[config.mk]
export PLATFORM = asap7
export DESIGN_NAME = leap_wb_buffer
export DESIGN_NICKNAME = d
export VERILOG_FILES = /design/src/rtl/leap_wb_buffer_pkg.sv /design/src/rtl/lwb_fwd_search.sv /design/src/rtl/leap_wb_buffer.sv
export SDC_FILE = /design/constraint.sdc
export NUM_CORES = 1
export LEC_CHECK = 0
export ABC_AREA = 1
export BUFFER_PORTS_ARGS = -buffer_cell BUFx2_ASAP7_75t_R
export CAP_MARGIN = 40
export CORE_ASPECT_RATIO = 1.5
export CORE_MARGIN = 1
export CORE_UTILIZATION = 53
export CORNER = BC
export CTS_BUF_LIST = BUFx8_ASAP7_75t_R
export CTS_CLUSTER_DIAMETER = 15
export CTS_CLUSTER_SIZE = 20
export DETAILED_ROUTE_END_ITERATION = 10
export GPL_ROUTABILITY_DRIVEN = 0
export PLACE_DENSITY_LB_ADDON = 0.15
export SLEW_MARGIN = 10
export SYNTH_ARGS = -nofsm -noshare
export SYNTH_HDL_FRONTEND = slang
export SYNTH_SLANG_ARGS = --single-unit
[constraint.sdc]
# times in ps, capacitances in fF
create_clock -name clk -period 210 [get_ports clk]
set_clock_uncertainty 5 [all_clocks]
set_input_delay 31.5 -clock clk [delete_from_list [all_inputs] [get_ports clk]]
set_output_delay 31.5 -clock clk [all_outputs]
set_load 0.5 [all_outputs]
[src/rtl/leap_wb_buffer_pkg.sv]
// rtl/leap_wb_buffer_pkg.sv - Shared types for the leapt-writeback buffer
package leap_wb_buffer_pkg;

  typedef logic [31:0] rv32i_word;

  typedef struct packed {
    logic [4:0] rd;
    rv32i_word  data;
  } lwb_entry_t;

  typedef enum logic [1:0] {
    LWB_IDLE,
    LWB_CAPTURE,
    LWB_DRAIN
  } lwb_state_t;

endpackage

[src/rtl/lwb_fwd_search.sv]
// rtl/lwb_fwd_search.sv - Youngest-match search over the live buffer entries
import leap_wb_buffer_pkg::*;

module lwb_fwd_search #(
  parameter int DEPTH = 4
) (
  input  lwb_entry_t [DEPTH-1:0]       entries,
  input  logic [$clog2(DEPTH)-1:0]     head,
  input  logic [$clog2(DEPTH):0]       count,
  input  logic [4:0]                   addr,
  output logic                         hit,
  output rv32i_word                    data
);

  localparam int PW = $clog2(DEPTH);
  localparam int CW = PW + 1;

  logic [PW-1:0] idx;

  // Walk oldest to youngest from head; a later match overrides, so the youngest wins
  always_comb begin
    hit  = 1'b0;
    data = '0;
    idx  = '0;
    for (int i = 0; i < DEPTH; i++) begin
      idx = head + PW'(i);
      if (CW'(i) < count && addr != 5'd0 && entries[idx].rd == addr) begin
        hit  = 1'b1;
        data = entries[idx].data;
      end
    end
  end

endmodule

[src/rtl/leap_wb_buffer.sv]
// rtl/leap_wb_buffer.sv - In-order retire buffer for writebacks that leapt a cache miss (forwarding under LEAP_FWD_EN)
import leap_wb_buffer_pkg::*;

module leap_wb_buffer #(
  parameter int DEPTH = 4
) (
  input  logic        clk,
  input  logic        rst,
  input  logic        wb_valid,
  input  logic [4:0]  wb_rd,
  input  logic [31:0] wb_data,
  input  logic        mem_done,
  input  logic [4:0]  fwd_rs1_addr,
  input  logic [4:0]  fwd_rs2_addr,
  output logic        fwd_rs1_hit,
  output logic        fwd_rs2_hit,
  output logic [31:0] fwd_rs1_data,
  output logic [31:0] fwd_rs2_data,
  output logic        full,
  output logic        drain_busy,
  output logic        rf_we,
  output logic [4:0]  rf_rd,
  output logic [31:0] rf_data,
  output logic        ovf
);

  localparam int PW = $clog2(DEPTH);
  localparam int CW = PW + 1;

  lwb_state_t              state;
  lwb_entry_t [DEPTH-1:0]  entries;
  logic [PW-1:0]           head;
  logic [PW-1:0]           tail;
  logic [CW-1:0]           count;

  logic wr_nz;
  logic push;
  logic pop;

  assign wr_nz = wb_valid && (wb_rd != 5'd0);
  assign push  = wr_nz && (state != LWB_DRAIN) && !full;
  assign pop   = (state == LWB_DRAIN);

  assign full       = (count == CW'(DEPTH));
  assign drain_busy = (state == LWB_DRAIN);
  assign rf_we      = (state == LWB_DRAIN);
  assign rf_rd      = rf_we ? entries[head].rd   : 5'd0;
  assign rf_data    = rf_we ? entries[head].data : 32'd0;

  // Entry storage needs no reset: count gates every read of it
  always_ff @(posedge clk) begin
    if (push) begin
      entries[tail] <= '{rd: wb_rd, data: wb_data};
    end
  end

  // Pointers, occupancy, sticky overflow and the capture/drain FSM
  always_ff @(posedge clk) begin
    if (!rst) begin
      state <= LWB_IDLE;
      head  <= '0;
      tail  <= '0;
      count <= '0;
      ovf   <= 1'b0;
    end else begin
      if (push) tail <= tail + PW'(1);
      if (pop)  head <= head + PW'(1);
      count <= count + CW'(push) - CW'(pop);
      if (wr_nz && (full || state == LWB_DRAIN)) ovf <= 1'b1;
      case (state)
        // IDLE behaves like CAPTURE: a leaper arriving with mem_done drains at once
        LWB_IDLE, LWB_CAPTURE: begin
          if (mem_done && (count != '0 || push)) state <= LWB_DRAIN;
          else if (push)                         state <= LWB_CAPTURE;
          else if (mem_done)                     state <= LWB_IDLE;
        end
        LWB_DRAIN: begin
          if (count == CW'(1)) state <= LWB_IDLE;
        end
        default: state <= LWB_IDLE;
      endcase
    end
  end

`ifdef LEAP_FWD_EN
  lwb_fwd_search #(.DEPTH(DEPTH)) u_fwd_rs1 (
    .entries (entries),
    .head    (head),
    .count   (count),
    .addr    (fwd_rs1_addr),
    .hit     (fwd_rs1_hit),
    .data    (fwd_rs1_data)
  );

  lwb_fwd_search #(.DEPTH(DEPTH)) u_fwd_rs2 (
    .entries (entries),
    .head    (head),
    .count   (count),
    .addr    (fwd_rs2_addr),
    .hit     (fwd_rs2_hit),
    .data    (fwd_rs2_data)
  );
`else
  logic unused_fwd;
  assign unused_fwd   = ^{fwd_rs1_addr, fwd_rs2_addr};
  assign fwd_rs1_hit  = 1'b0;
  assign fwd_rs2_hit  = 1'b0;
  assign fwd_rs1_data = 32'd0;
  assign fwd_rs2_data = 32'd0;
`endif

endmodule

[asap7_excerpts/config.mk]
# From asap7/config.mk (excerpt)
# The design's config.mk overrides what is set with ?=.
export DONT_USE_CELLS          = *x1p*_ASAP7* *xp*_ASAP7*
export DONT_USE_CELLS          += SDF* ICG*
export MIN_ROUTING_LAYER       ?= M2
export MIN_CLK_ROUTING_LAYER   ?= M4
export MAX_ROUTING_LAYER       ?= M7
[asap7_excerpts/tech.lef]
# From asap7/lef/asap7_tech_1x_201209.lef (excerpt)
LAYER M1
  TYPE ROUTING ;
  DIRECTION VERTICAL ;
  PITCH 0.036 ;
  WIDTH 0.018 ;
END M1
LAYER M2
  TYPE ROUTING ;
  DIRECTION HORIZONTAL ;
  WIDTH 0.018 ;
  PITCH 0.045 0.036 ;
END M2
LAYER M3
  TYPE ROUTING ;
  DIRECTION VERTICAL ;
  PITCH 0.036 ;
  WIDTH 0.018 ;
END M3
LAYER M4
  TYPE ROUTING ;
  DIRECTION HORIZONTAL ;
  PITCH 0.048 ;
  WIDTH 0.024 ;
END M4
LAYER M5
  TYPE ROUTING ;
  DIRECTION VERTICAL ;
  PITCH 0.048 ;
  WIDTH 0.024 ;
END M5
LAYER M6
  TYPE ROUTING ;
  DIRECTION HORIZONTAL ;
  PITCH 0.064 ;
  WIDTH 0.032 ;
END M6
LAYER M7
  TYPE ROUTING ;
  DIRECTION VERTICAL ;
  PITCH 0.064 ;
  WIDTH 0.032 ;
  TYPE ROUTING ;
  DIRECTION VERTICAL ;
END M7
# From asap7/lef/asap7sc7p5t_28_R_1x_220121a.lef (excerpt)
SITE asap7sc7p5t
  CLASS CORE ;
  SIZE 0.054 BY 0.270 ;
END asap7sc7p5t
[asap7_excerpts/setRC.tcl]
# From asap7/setRC.tcl (excerpt)
# Resistance in kohm and capacitance in fF, per um of wire. Final timing uses extracted values instead.
set_layer_rc -layer M2 -resistance 4.62311E-02 -capacitance 1.84542E-01
set_layer_rc -layer M3 -resistance 3.63251E-02 -capacitance 1.53955E-01
set_layer_rc -layer M4 -resistance 2.03083E-02 -capacitance 1.89434E-01
set_layer_rc -layer M5 -resistance 1.93005E-02 -capacitance 1.71593E-01
set_layer_rc -layer M6 -resistance 1.18619E-02 -capacitance 1.76146E-01
set_layer_rc -layer M7 -resistance 1.25311E-02 -capacitance 1.47030E-01
set_wire_rc -signal -resistance 3.23151E-02 -capacitance 1.73323E-01
set_wire_rc -clock -resistance 5.13971E-02 -capacitance 1.44549E-01
[asap7_excerpts/cells.lib]
/* Parts of the Liberty data used for synthesis and timing (excerpt, values as in the source). It
   holds, for a selection of cell families, the type with the most instances after synthesis of the
   first run. It also covers part of the worst setup path after synthesis of the first run. Delay
   tables are given for some arcs of that path. The other tables are samples, cut to their first
   index points. Units and nominal conditions, the same in each file, are given once. Other cells,
   attributes and tables are omitted. */
/* asap7/lib/NLDM/asap7sc7p5t_AO_RVT_FF_nldm_211120.lib.gz */
library (asap7sc7p5t_AO_RVT_FF_nldm_211120) {
  delay_model : table_lookup;
  capacitive_load_unit (1,ff);
  leakage_power_unit : "1pW";
  time_unit : "1ps";
  voltage_unit : "1V";
  input_threshold_pct_fall : 50;
  input_threshold_pct_rise : 50;
  nom_temperature : 0;
  nom_voltage : 0.77;
  output_threshold_pct_fall : 50;
  output_threshold_pct_rise : 50;
  slew_lower_threshold_pct_fall : 10;
  slew_lower_threshold_pct_rise : 10;
  slew_upper_threshold_pct_fall : 90;
  slew_upper_threshold_pct_rise : 90;
  operating_conditions (PVT_0P77V_0C) {
    process : 1;
    temperature : 0;
    voltage : 0.77;
  }
  lu_table_template (delay_template_7x7_x1) {
    variable_1 : input_net_transition;
    variable_2 : total_output_net_capacitance;
  }
  cell (AO21x1_ASAP7_75t_R) {
    area : 0.08748;
    leakage_power () {
      value : 82.0151;
    }
    pin (Y) {
      direction : output;
      function : "(A1 * A2) + (B)";
      max_capacitance : 46.08;
    }
    pin (A1) {
      direction : input;
      capacitance : 0.620008;
      rise_capacitance : 0.620008;
      fall_capacitance : 0.611597;
    }
    pin (A2) {
      direction : input;
      capacitance : 0.634173;
      rise_capacitance : 0.634173;
      fall_capacitance : 0.634001;
    }
    pin (B) {
      direction : input;
      capacitance : 0.634463;
      rise_capacitance : 0.626818;
      fall_capacitance : 0.634463;
    }
  }
  cell (AOI21x1_ASAP7_75t_R) {
    area : 0.11664;
    pin (Y) {
      direction : output;
      function : "(!A1 * !B) + (!A2 * !B)";
      max_capacitance : 23.04;
      timing () {
        related_pin : "A1";
        timing_sense : negative_unate;
        timing_type : combinational;
        cell_fall (delay_template_7x7_x1) {
          index_1 ("5, 10, 20, 40, 80, 160, 320");
          index_2 ("0.36, 0.72, 1.44, 2.88, 5.76, 11.52, 23.04");
          values ( \
            "5.51302, 6.27538, 7.81533, 10.717, 16.4825, 28.006, 50.8797", \
            "6.77372, 7.69023, 9.24866, 12.1756, 17.986, 29.4438, 52.3248", \
            "8.44254, 9.59539, 11.6772, 15.1407, 21.0177, 32.4802, 55.4342", \
            "10.4824, 11.9973, 14.7353, 19.315, 26.7816, 38.7361, 61.7303", \
            "13.1093, 15.0136, 18.5546, 24.4104, 34.1951, 49.7309, 74.2689", \
            "16.2209, 18.8144, 23.2146, 30.9291, 43.7946, 63.9627, 95.6894", \
            "19.7663, 23.1971, 29.0165, 39.1292, 55.4806, 82.2676, 123.431" \
          );
        }
      }
    }
    pin (A1) {
      direction : input;
      capacitance : 1.23979;
      rise_capacitance : 1.22328;
      fall_capacitance : 1.23979;
    }
    pin (A2) {
      direction : input;
      capacitance : 1.08977;
      rise_capacitance : 1.08884;
      fall_capacitance : 1.08977;
    }
    pin (B) {
      direction : input;
      capacitance : 1.24162;
      rise_capacitance : 1.24162;
      fall_capacitance : 1.23913;
    }
  }
}
/* asap7/lib/NLDM/asap7sc7p5t_INVBUF_RVT_FF_nldm_220122.lib.gz */
library (asap7sc7p5t_INVBUF_RVT_FF_nldm_211120) {
  cell (INVx1_ASAP7_75t_R) {
    area : 0.04374;
    leakage_power () {
      value : 32.6162;
    }
    pin (Y) {
      direction : output;
      function : "!A";
      max_capacitance : 46.08;
    }
    pin (A) {
      direction : input;
      capacitance : 0.683716;
      rise_capacitance : 0.683678;
      fall_capacitance : 0.683716;
    }
  }
}
/* asap7/lib/NLDM/asap7sc7p5t_OA_RVT_FF_nldm_211120.lib.gz */
library (asap7sc7p5t_OA_RVT_FF_nldm_211120) {
  cell (OAI21x1_ASAP7_75t_R) {
    area : 0.11664;
    leakage_power () {
      value : 91.5746;
    }
    pin (Y) {
      direction : output;
      function : "(!A1 * !A2) + (!B)";
      max_capacitance : 46.08;
    }
    pin (A1) {
      direction : input;
      capacitance : 1.23921;
      rise_capacitance : 1.23921;
      fall_capacitance : 1.22492;
    }
    pin (A2) {
      direction : input;
      capacitance : 1.07892;
      rise_capacitance : 1.07761;
      fall_capacitance : 1.07892;
    }
    pin (B) {
      direction : input;
      capacitance : 1.37889;
      rise_capacitance : 1.37827;
      fall_capacitance : 1.37889;
    }
  }
}
/* asap7/lib/NLDM/asap7sc7p5t_SIMPLE_RVT_FF_nldm_211120.lib.gz */
library (asap7sc7p5t_SIMPLE_RVT_FF_nldm_250407) {
  lu_table_template (delay_template_7x7) {
    variable_1 : input_net_transition;
    variable_2 : total_output_net_capacitance;
  }
  cell (NAND2x1_ASAP7_75t_R) {
    area : 0.08748;
    cell_leakage_power : 73.0228;
    leakage_power () {
      value : 73.0228;
    }
    pin (Y) {
      direction : output;
      function : "(!A) + (!B)";
      max_capacitance : 46.08;
      timing () {
        related_pin : "B";
        timing_sense : negative_unate;
        timing_type : combinational;
        cell_rise (delay_template_7x7) {
          index_1 ("5, 10, 20, 40, 80, 160, 320");
          index_2 ("0.72, 1.44, 2.88, 5.76, 11.52, 23.04, 46.08");
          values ( \
            "6.22961, 8.31209, 12.2772, 19.9626, 35.14, 65.3641, 125.764", \
            "7.80387, 9.91639, 13.8902, 21.6295, 36.8554, 67.1283, 127.512", \
            "10.0462, 12.84, 17.2648, 25.0184, 40.2995, 70.6058, 131.058", \
            "13.3297, 16.99, 22.7989, 31.8865, 47.2529, 77.6117, 138.115", \
            "18.2496, 23.0692, 30.6842, 42.7136, 61.0688, 91.7357, 152.261", \
            "25.8527, 32.0535, 42.1948, 58.0262, 82.2779, 119.461, 180.477", \
            "38.1517, 46.3585, 59.5284, 80.5217, 112.785, 161.697, 236.168" \
          );
        }
      }
    }
    pin (A) {
      direction : input;
      capacitance : 1.07898;
      rise_capacitance : 1.07898;
      fall_capacitance : 1.04531;
    }
    pin (B) {
      direction : input;
      capacitance : 1.08055;
      rise_capacitance : 1.07894;
      fall_capacitance : 1.08055;
    }
  }
}
/* asap7/lib/NLDM/asap7sc7p5t_SEQ_RVT_FF_nldm_220123.lib */
library (asap7sc7p5t_SEQ_RVT_FF_nldm_220123) {
  power_lut_template (passive_power_template_7x1) {
    variable_1 : input_transition_time;
  }
  cell (DFFHQNx1_ASAP7_75t_R) {
    area : 0.2916;
    leakage_power () {
      value : 150.698;
    }
    pin (QN) {
      direction : output;
      function : "IQN";
      max_capacitance : 46.08;
    }
    pin (CLK) {
      direction : input;
      capacitance : 0.52201;
      rise_capacitance : 0.517449;
      fall_capacitance : 0.52201;
      internal_power () {
        when : "(!D * !QN)";
        fall_power (passive_power_template_7x1) {
          index_1 ("5, 10");
          values ( \
            "0.729938, 0.724046" \
          );
        }
      }
    }
    pin (D) {
      direction : input;
      capacitance : 0.62135;
      rise_capacitance : 0.62135;
      fall_capacitance : 0.619256;
    }
    ff (IQN,IQNN) {
      clocked_on : "CLK";
      next_state : "!D";
    }
  }
}
# --- Cells and area after synthesis of the first run, for the excerpt's cell types ---
synth_cell_usage:
  columns: ["cell", "count", "area_um2"]
  rows:
  - ["DFFHQNx1", 158, 46.073]
  - ["AO21x1", 157, 13.734]
  - ["OAI21x1", 152, 17.729]
  - ["INVx1", 139, 6.080]
  - ["NAND2x1", 136, 11.897]
  - ["AOI21x1", 26, 3.033]
  - ["other types (19)", 290, 30.603]
  - ["all cells", 1058, 129.150]

# --- Worst setup path after synthesis of the first run, arc by arc ---
# OpenSTA, ideal clock, no wires.
synth_launch:
  path_type: "register to register"
  launch_clk_at_ps: 0.0
synth_path_arcs:
  columns: ["cell", "arc", "edge_in_out", "in_slew_ps", "load_fF", "arc_delay_ps"]
  rows:
  - ["DFFHQNx1", "CLK->QN", "rise->fall", 0.0, 6.11, 49.8]
  - ["NAND2x1", "B->Y", "fall->rise", 39.8, 2.18, 19.9]
  - ["NOR2x1", "B->Y", "rise->fall", 23.4, 1.60, 12.4]
  - ["NOR2x1", "B->Y", "fall->rise", 18.9, 4.91, 21.3]
  - ["AOI21x1", "A1->Y", "rise->fall", 33.1, 2.02, 15.4]
  - ["NOR2x1", "B->Y", "fall->rise", 19.3, 1.65, 12.4]
  - ["FAx1", "CI->CON", "rise->fall", 16.6, 1.66, 18.4]
  - ["NAND2x1", "A->Y", "fall->rise", 32.2, 0.57, 14.3]
  - ["AND2x2", "A->Y", "rise->rise", 14.5, 0.64, 15.0]
  - ["OA21x2", "B->Y", "rise->rise", 6.2, 0.62, 15.0]
synth_path_end:
  arrival_time_ps: 193.9
  required_time_ps: 189.9
  slack_ps: -4.0

==> results of run 1 <==
## timing repair
| item | 4_1_cts | 5_1_grt |
|---|---|---|
| resized for setup | 33 | 22 |
| endpoints found under the hold margin | 131 | 0 |
| cloned | 7 | 4 |
| pin swaps | 4 | 10 |
| hold buffers | 33 | 0 |
| setup endpoints to repair | 37 | 73 |
| setup buffers | 6 | 2 |
## state kept, by name, indices dropped and copies added (netlist names)
register,flops
entries,148
count,3
head,2
state,2
tail,2
ovf,1
## layer usage
metal / share of wire, % / vias to the layer above / global-route usage [%]
M1: - / 3575 / -
M2: 36 / 5017 / 22.9
M3: 53 / 446 / 23.9
M4: 8.1 / 84 / 2.80
M5: 2.8 / 0 / 2.82
M6: 0 / 0 / 0
M7: 0 / - / 0
## critical path: stages (launching register included)
cell and delay (ps):
DFFHQNx2 42, BUFx6f 20, INVx8 11, BUFx6f 17, AO21x1 16, AO21x1 17
AOI21x1 10, BUFx2 15
## cell families (layout without fill, tap and decap cells)
| family | Yosys count | in the layout | synth area share, % |
|---|---|---|---|
| DFF | 158 | 158 | 35.7 |
| other | 1 | 66 | 0.0339 |
| and+or+nand+nor | 254 | 254 | 21.7 |
| buffers and inverters | 288 | 375 | 13.8 |
| xor gates and xnor gates | 2 | 2 | 0.248 |
| AOI/OAI and AO/OA | 354 | 354 | 28.4 |
| adders and majority gates | 1 | 1 | 0.158 |
## how the worst max path moves through the flow
stage               cells after the start                    to             startpoint  slack [ps]
floorplan                               9   count[2]$_SDFF_PN0_    count[1]$_SDFF_PN0_           1
global placement                        9  entries[1]$_DFFE_PP_               wb_rd[4]           3
detailed placement                      9  entries[0]$_DFFE_PP_  state[0]$_SDFFE_PN0P_           1
CTS                                     7           rf_data[31]   head[1]$_SDFFE_PN0P_         -29
global route                            6           rf_data[22]   head[1]$_SDFFE_PN0P_         -36
finish                                  7           rf_data[13]   head[1]$_SDFFE_PN0P_         -30
## power by group through the flow
stage / clock [W] / combinational, W / sequential (W)
floorplan: 0 / 0.00224 / 0.00253
global placement: 0 / 0.00261 / 0.00255
detailed placement: 0 / 0.00263 / 0.00256
CTS: 0.000897 / 0.00270 / 0.00252
global route: 0.000929 / 0.00290 / 0.00255
finish: 0.000891 / 0.00276 / 0.00252
## cell type report
| cell class | instances | area share, % |
|---|---|---|
| clock buffer | 20 | 2.34 |
| clock inverter | 11 | 0.547 |
| inverter | 141 | 4.26 |
| multi-input combinational | 611 | 44.1 |
| sequential | 158 | 30.9 |
| tap | 140 | 2.73 |
| tie | 66 | 1.93 |
| timing repair buffer | 203 | 13.2 |
## cell usage in the layout (no fill, tap or decap), drive strengths merged
cell    instances
NAND3          75
AND2            4
DFFHQN        158
XNOR2           1
BUF           223
NOR2           30
TIELO          66
OA21            2
NAND2         138
INV           152
AO32           17
AO21          157
OAI21         152
FA              1
NOR3            2
AND3            5
XOR2            1
AOI21          26
## through the flow
step / setup TNS (ps) / util (%) / instance area [um^2] / hold WS, ps / power, W
floorplan: 0 / - / 132 / 26.5 / 0.00477
global placement: 0 / 57.9 / 139 / 37.3 / 0.00516
detailed placement: 0 / 57.9 / 139 / 37.6 / 0.00519
CTS: -978 / 61.6 / 148 / 0.267 / 0.00612
global route: -1267 / 62.3 / 149 / 0.180 / 0.00637
finish: -985 / 62.3 / 149 / 1.91 / 0.00617
==> reports/qor.yml, run 1 <==
status: "finished, violations left"
violations: "setup timing"
maxSlewViolCount: 0
hp-class: "in2reg"
fp.dieH_um: 21.1
wl_m3_um: 1460
rsz0062_at_grt: "yes"
grt_use_total_pct: 10.8
hpwl_um: 1820
fillers: 1360
cp_max_fo: 8
grt_max_degree: 39
hold_viol: 0
syn_area_per_cell_um2: 0.122
power_frac_comb_pct: 44.7
port_buffers: 81
cts_buffer_depth: 2
grt_pass1_vias: 8863
seq_area_frac_synth_pct: 35.7
whs_path_depth: 3
wl_m4_um: 222
synth.top_cells.by_count: "DFFHQNx1 (158), AO21x1 (157), OAI21x1 (152)"
grt-ovfl-total: 0
grt_pass1_wl_um: 4320
cts_buffers: 17
clkSinkCount: 158
drc: 0
nets: 1250
synth_cell_types: 25
drive_gt1_share_pct: 21.6
fin_ws_ps: -30.0
syn2layout_area_growth_pct: 15.7
ff_latch_area_um2: 46.1
ys_top_cells_by_area: "DFFHQNx1 (36%), OAI21x1 (14%), AO21x1 (11%)"
io_pins: 158
stdcell_count: 1350
synth_top_area_share_pct: 35.7
dr.first_iter.drc_count: 195
tightest_slew_ps: 114
criticalPathCategory: "reg2out"
r2r-end: "entries[18]$_DFFE_PP_"
wl_per_cell_um: 2.04
clk_pin_slew_ps: 13
clock_latency_ps: 49
power_leakage_nw: 91.8
ir_drop_mv: 10.4
diodes: 0
viasPerCell: 6.76
r2r_setup_slack_ps: 5
start_kind: "flop"
worstHoldStart: "wb_rd[0]"
fin_crit_sh_pct: 114
placed_cells: 1267
setup.worst_path.end_class: "output port"
htree_levels: 4
crit_required_ps: 174
synth-seq-cells: 158
reg2regPathDepth: 9
core_area_um2: 240
wl_m2_um: 986
p_int_w: 0.00387
power_frac_clock_pct: 14.5
period_needed_ps: 240
start_util_pct: 53.8
seqPwrFrac_pct: 40.8
yosys_warnings: 1
num_rows: 70
ant_nets: 0
p_per_area_nw_per_um2: 41300
die_x_um: 14.7
swShare_pct: 37.2
dr_total_vias: 9122
syn_area_um2: 129
switchingPower_w: 0.00230
synth_top_flop_cell: "DFFHQNx1"
hold_end: "entries[69]$_DFFE_PP_"
clock.fmax_mhz: 4170
cts_tree: "done"
finalSetupViolCount: 37
multi_input_area_um2: 65.8
drt-pass1-iter-count: 3
cts-root-buf: "BUFx8"
max_cap_viol_count: 0
postSynthCellCount: 1058
dieArea_um2: 311
yosysMostFrequentCell: "DFFHQNx1"
max_slew_margin_pct: 64.3
arrival_ps: 204
timing.rr.start: "state[1]$_SDFFE_PN0P_"
synthArstFlopShare_pct: 0
drt_wl_total_um: 2750
dpl_worst_slack_ps: 1.44
yosys.area.top_type: "DFFHQNx1"
Note: power is estimated with default switching activity, not from simulation.
==> run 2, diff against run 1 <==
Settings changed: PLACE_DENSITY set to 0.8, PLACE_DENSITY_LB_ADDON 0.15 to unset.
==> reports/qor.yml, run 2 (synthesized netlist as in run 1, its figures left out) <==
status: "finished, violations left"
violations: "setup timing"
hold_viol: 0
crit_chain: "BUFx10 > NOR2x1 > AO21x1 > AO32x1 > BUFx2"
power_frac_comb_pct: 44.3
path_depth: 5
setup_tns_ps: -1128
largest_registers: "entries x148, count x3"
drive_gt1_share_pct: 21.4
hpwl_um: 1770
cp_slowest_stage_delay_ps: 52
grt_pass1_wl_um: 4200
syn2layout_area_growth_pct: 15.8
setup.worst_path.end_class: "output port"
start_kind: "flop"
cts_buffer_depth: 2
port_buffers: 81
ir_drop_mv: 10.3
criticalPathCategory: "reg2out"
seqPwrFrac_pct: 40.8
ant_nets: 0
cp_max_fo: 37
top_register: "entries"
fp.dieH_um: 21.1
r2r_setup_slack_ps: 4
clock_latency_ps: 49
timing.rr.start: "state[1]$_SDFFE_PN0P_"
dieArea_um2: 311
clock.fmax_mhz: 3940
power_frac_clock_pct: 14.8
viasPerCell: 6.71
diodes: 0
dr.first_iter.drc_count: 110
grt_pass1_vias: 8724
period_needed_ps: 254
arrival_ps: 217
core_area_um2: 240
max_slew_margin_pct: 63.8
p_per_area_nw_per_um2: 41400
die_x_um: 14.7
crit_path_start: "head[1]$_SDFFE_PN0P_"
p_int_w: 0.00384
htree_levels: 4
drt-pass1-iter-count: 4
fin_util_pct: 62.3
fin_crit_sh_pct: 121
clk_pin_slew_ps: 14
power_leakage_nw: 91.5
tightest_slew_ps: 116
critPathTopFamily: "flip-flops"
hp-class: "in2reg"
crit_required_ps: 174
largest_reg_flops: 148
max_cap_viol_count: 0
cts_tree: "done"
crit_slowest_cell: "DFFHQNx2"
r2r-end: "entries[77]$_DFFE_PP_"
grt_max_degree: 40
cts-root-buf: "BUFx8"
layout_commonest_cell: "AO21x1"
maxSlewViolCount: 0
nets: 1242
swShare_pct: 37.9
grt_use_total_pct: 10.6
cts_buffers: 17
wl_per_cell_um: 2.00
drt_wl_total_um: 2680
endpoint: "rf_data[21]"
path_buf_inv: 2
switchingPower_w: 0.00234
fillers: 1216
reg2regPathDepth: 9
io_pins: 158
dr_total_vias: 9009
grt-ovfl-total: 0
fin_ws_ps: -43.7
clkSinkCount: 158
drc: 0
num_rows: 70
rsz0062_at_grt: "yes"
start_util_pct: 53.8
finalSetupViolCount: 37
final_cell_mix: "AO21x1 (157), DFFHQNx1 (154), OAI21x1 (152)"
-- run 2: changes by cell type in the layout (fill, tap and decap cells not counted), moves of 3 or more --
| cell | previous run | this run |
|---|---|---|
| BUFx12f | 7 | 10 |
| BUFx6f | 37 | 24 |
| NOR2x2 | 4 | 9 |
| BUFx3 | 43 | 58 |
| NOR2x1 | 26 | 21 |
| BUFx2 | 109 | 97 |
| BUFx4f | 7 | 3 |
-- run 2: power by group through the flow --
stage / Combinational (W) / Sequential [W] / Clock (W)
after floorplan: 0.00224 / 0.00253 / 0
after global placement: 0.00257 / 0.00255 / 0
after detailed placement: 0.00260 / 0.00256 / 0
after CTS: 0.00267 / 0.00252 / 0.000923
after global routing: 0.00287 / 0.00256 / 0.000952
final: 0.00274 / 0.00253 / 0.000917
-- run 2: worst min-delay path by stage --
stage | depth (start not counted) | to | slack (ps) | start
after floorplan | 1 | head[1]$_SDFFE_PN0P_ | 27 | rst
after global placement | 2 | entries[25]$_DFFE_PP_ | 37 | entries[25]$_DFFE_PP_
after detailed placement | 2 | entries[13]$_DFFE_PP_ | 38 | entries[13]$_DFFE_PP_
after CTS | 3 | entries[95]$_DFFE_PP_ | 0.2 | wb_data[21]
after global routing | 3 | entries[33]$_DFFE_PP_ | 0.6 | wb_rd[1]
final | 3 | entries[33]$_DFFE_PP_ | 2 | wb_rd[1]
-- run 2: per-stage QoR --
stage	setup WS (ps)	hold WS, ps	cell area (um^2)	power (W)	std cells
final	-43.7	2.14	150	0.00618	1343
after global routing	-46.7	0.572	150	0.00638	1343
after CTS	-29.4	0.183	147	0.00612	1328
after detailed placement	-1.16	37.6	138	0.00516	1256
after global placement	1.26	37.4	138	0.00512	1256
after floorplan	1.10	26.5	132	0.00477	1123
-- run 2: cell type report --
| type | instances | area (um^2) | share of cell area, % |
|---|---|---|---|
| clock buffer | 18 | 3.15 | 2.11 |
| timing repair buffer | 195 | 19.2 | 12.9 |
| tap | 140 | 4.08 | 2.73 |
| inverter | 141 | 6.27 | 4.19 |
| tie | 66 | 2.89 | 1.93 |
| multi-input combinational | 611 | 66.0 | 44.1 |
| sequential | 158 | 46.1 | 30.9 |
| clock inverter | 14 | 1.75 | 1.17 |
-- run 2: what timing repair did --
action,4_1_cts,5_1_grt
cloned,3,3
gates resized for setup,35,23
pin swaps,10,10
setup buffers,5,11
endpoints found under the setup margin,45,92
hold buffers,32,1
hold endpoints to repair,126,4
-- run 2: worst register-to-register path, delay by kind of cell (launching register included) --
| kind | cells | stage delay (ps) |
|---|---|---|
| buffers and inverters | 4 | 64 |
| AND/OR/NAND/NOR | 3 | 45 |
| AO/OA/AOI/OAI | 2 | 42 |
| flip-flops | 1 | 40 |
-- run 2: per-layer routing --
layer,GRT usage [%],part of all wire [%],routed length (um)
M7,0,0,0
M6,0,0,0
M5,2.76,2.8,74
M4,3.14,11,303
M3,24.2,55,1470
M2,20.7,31,834
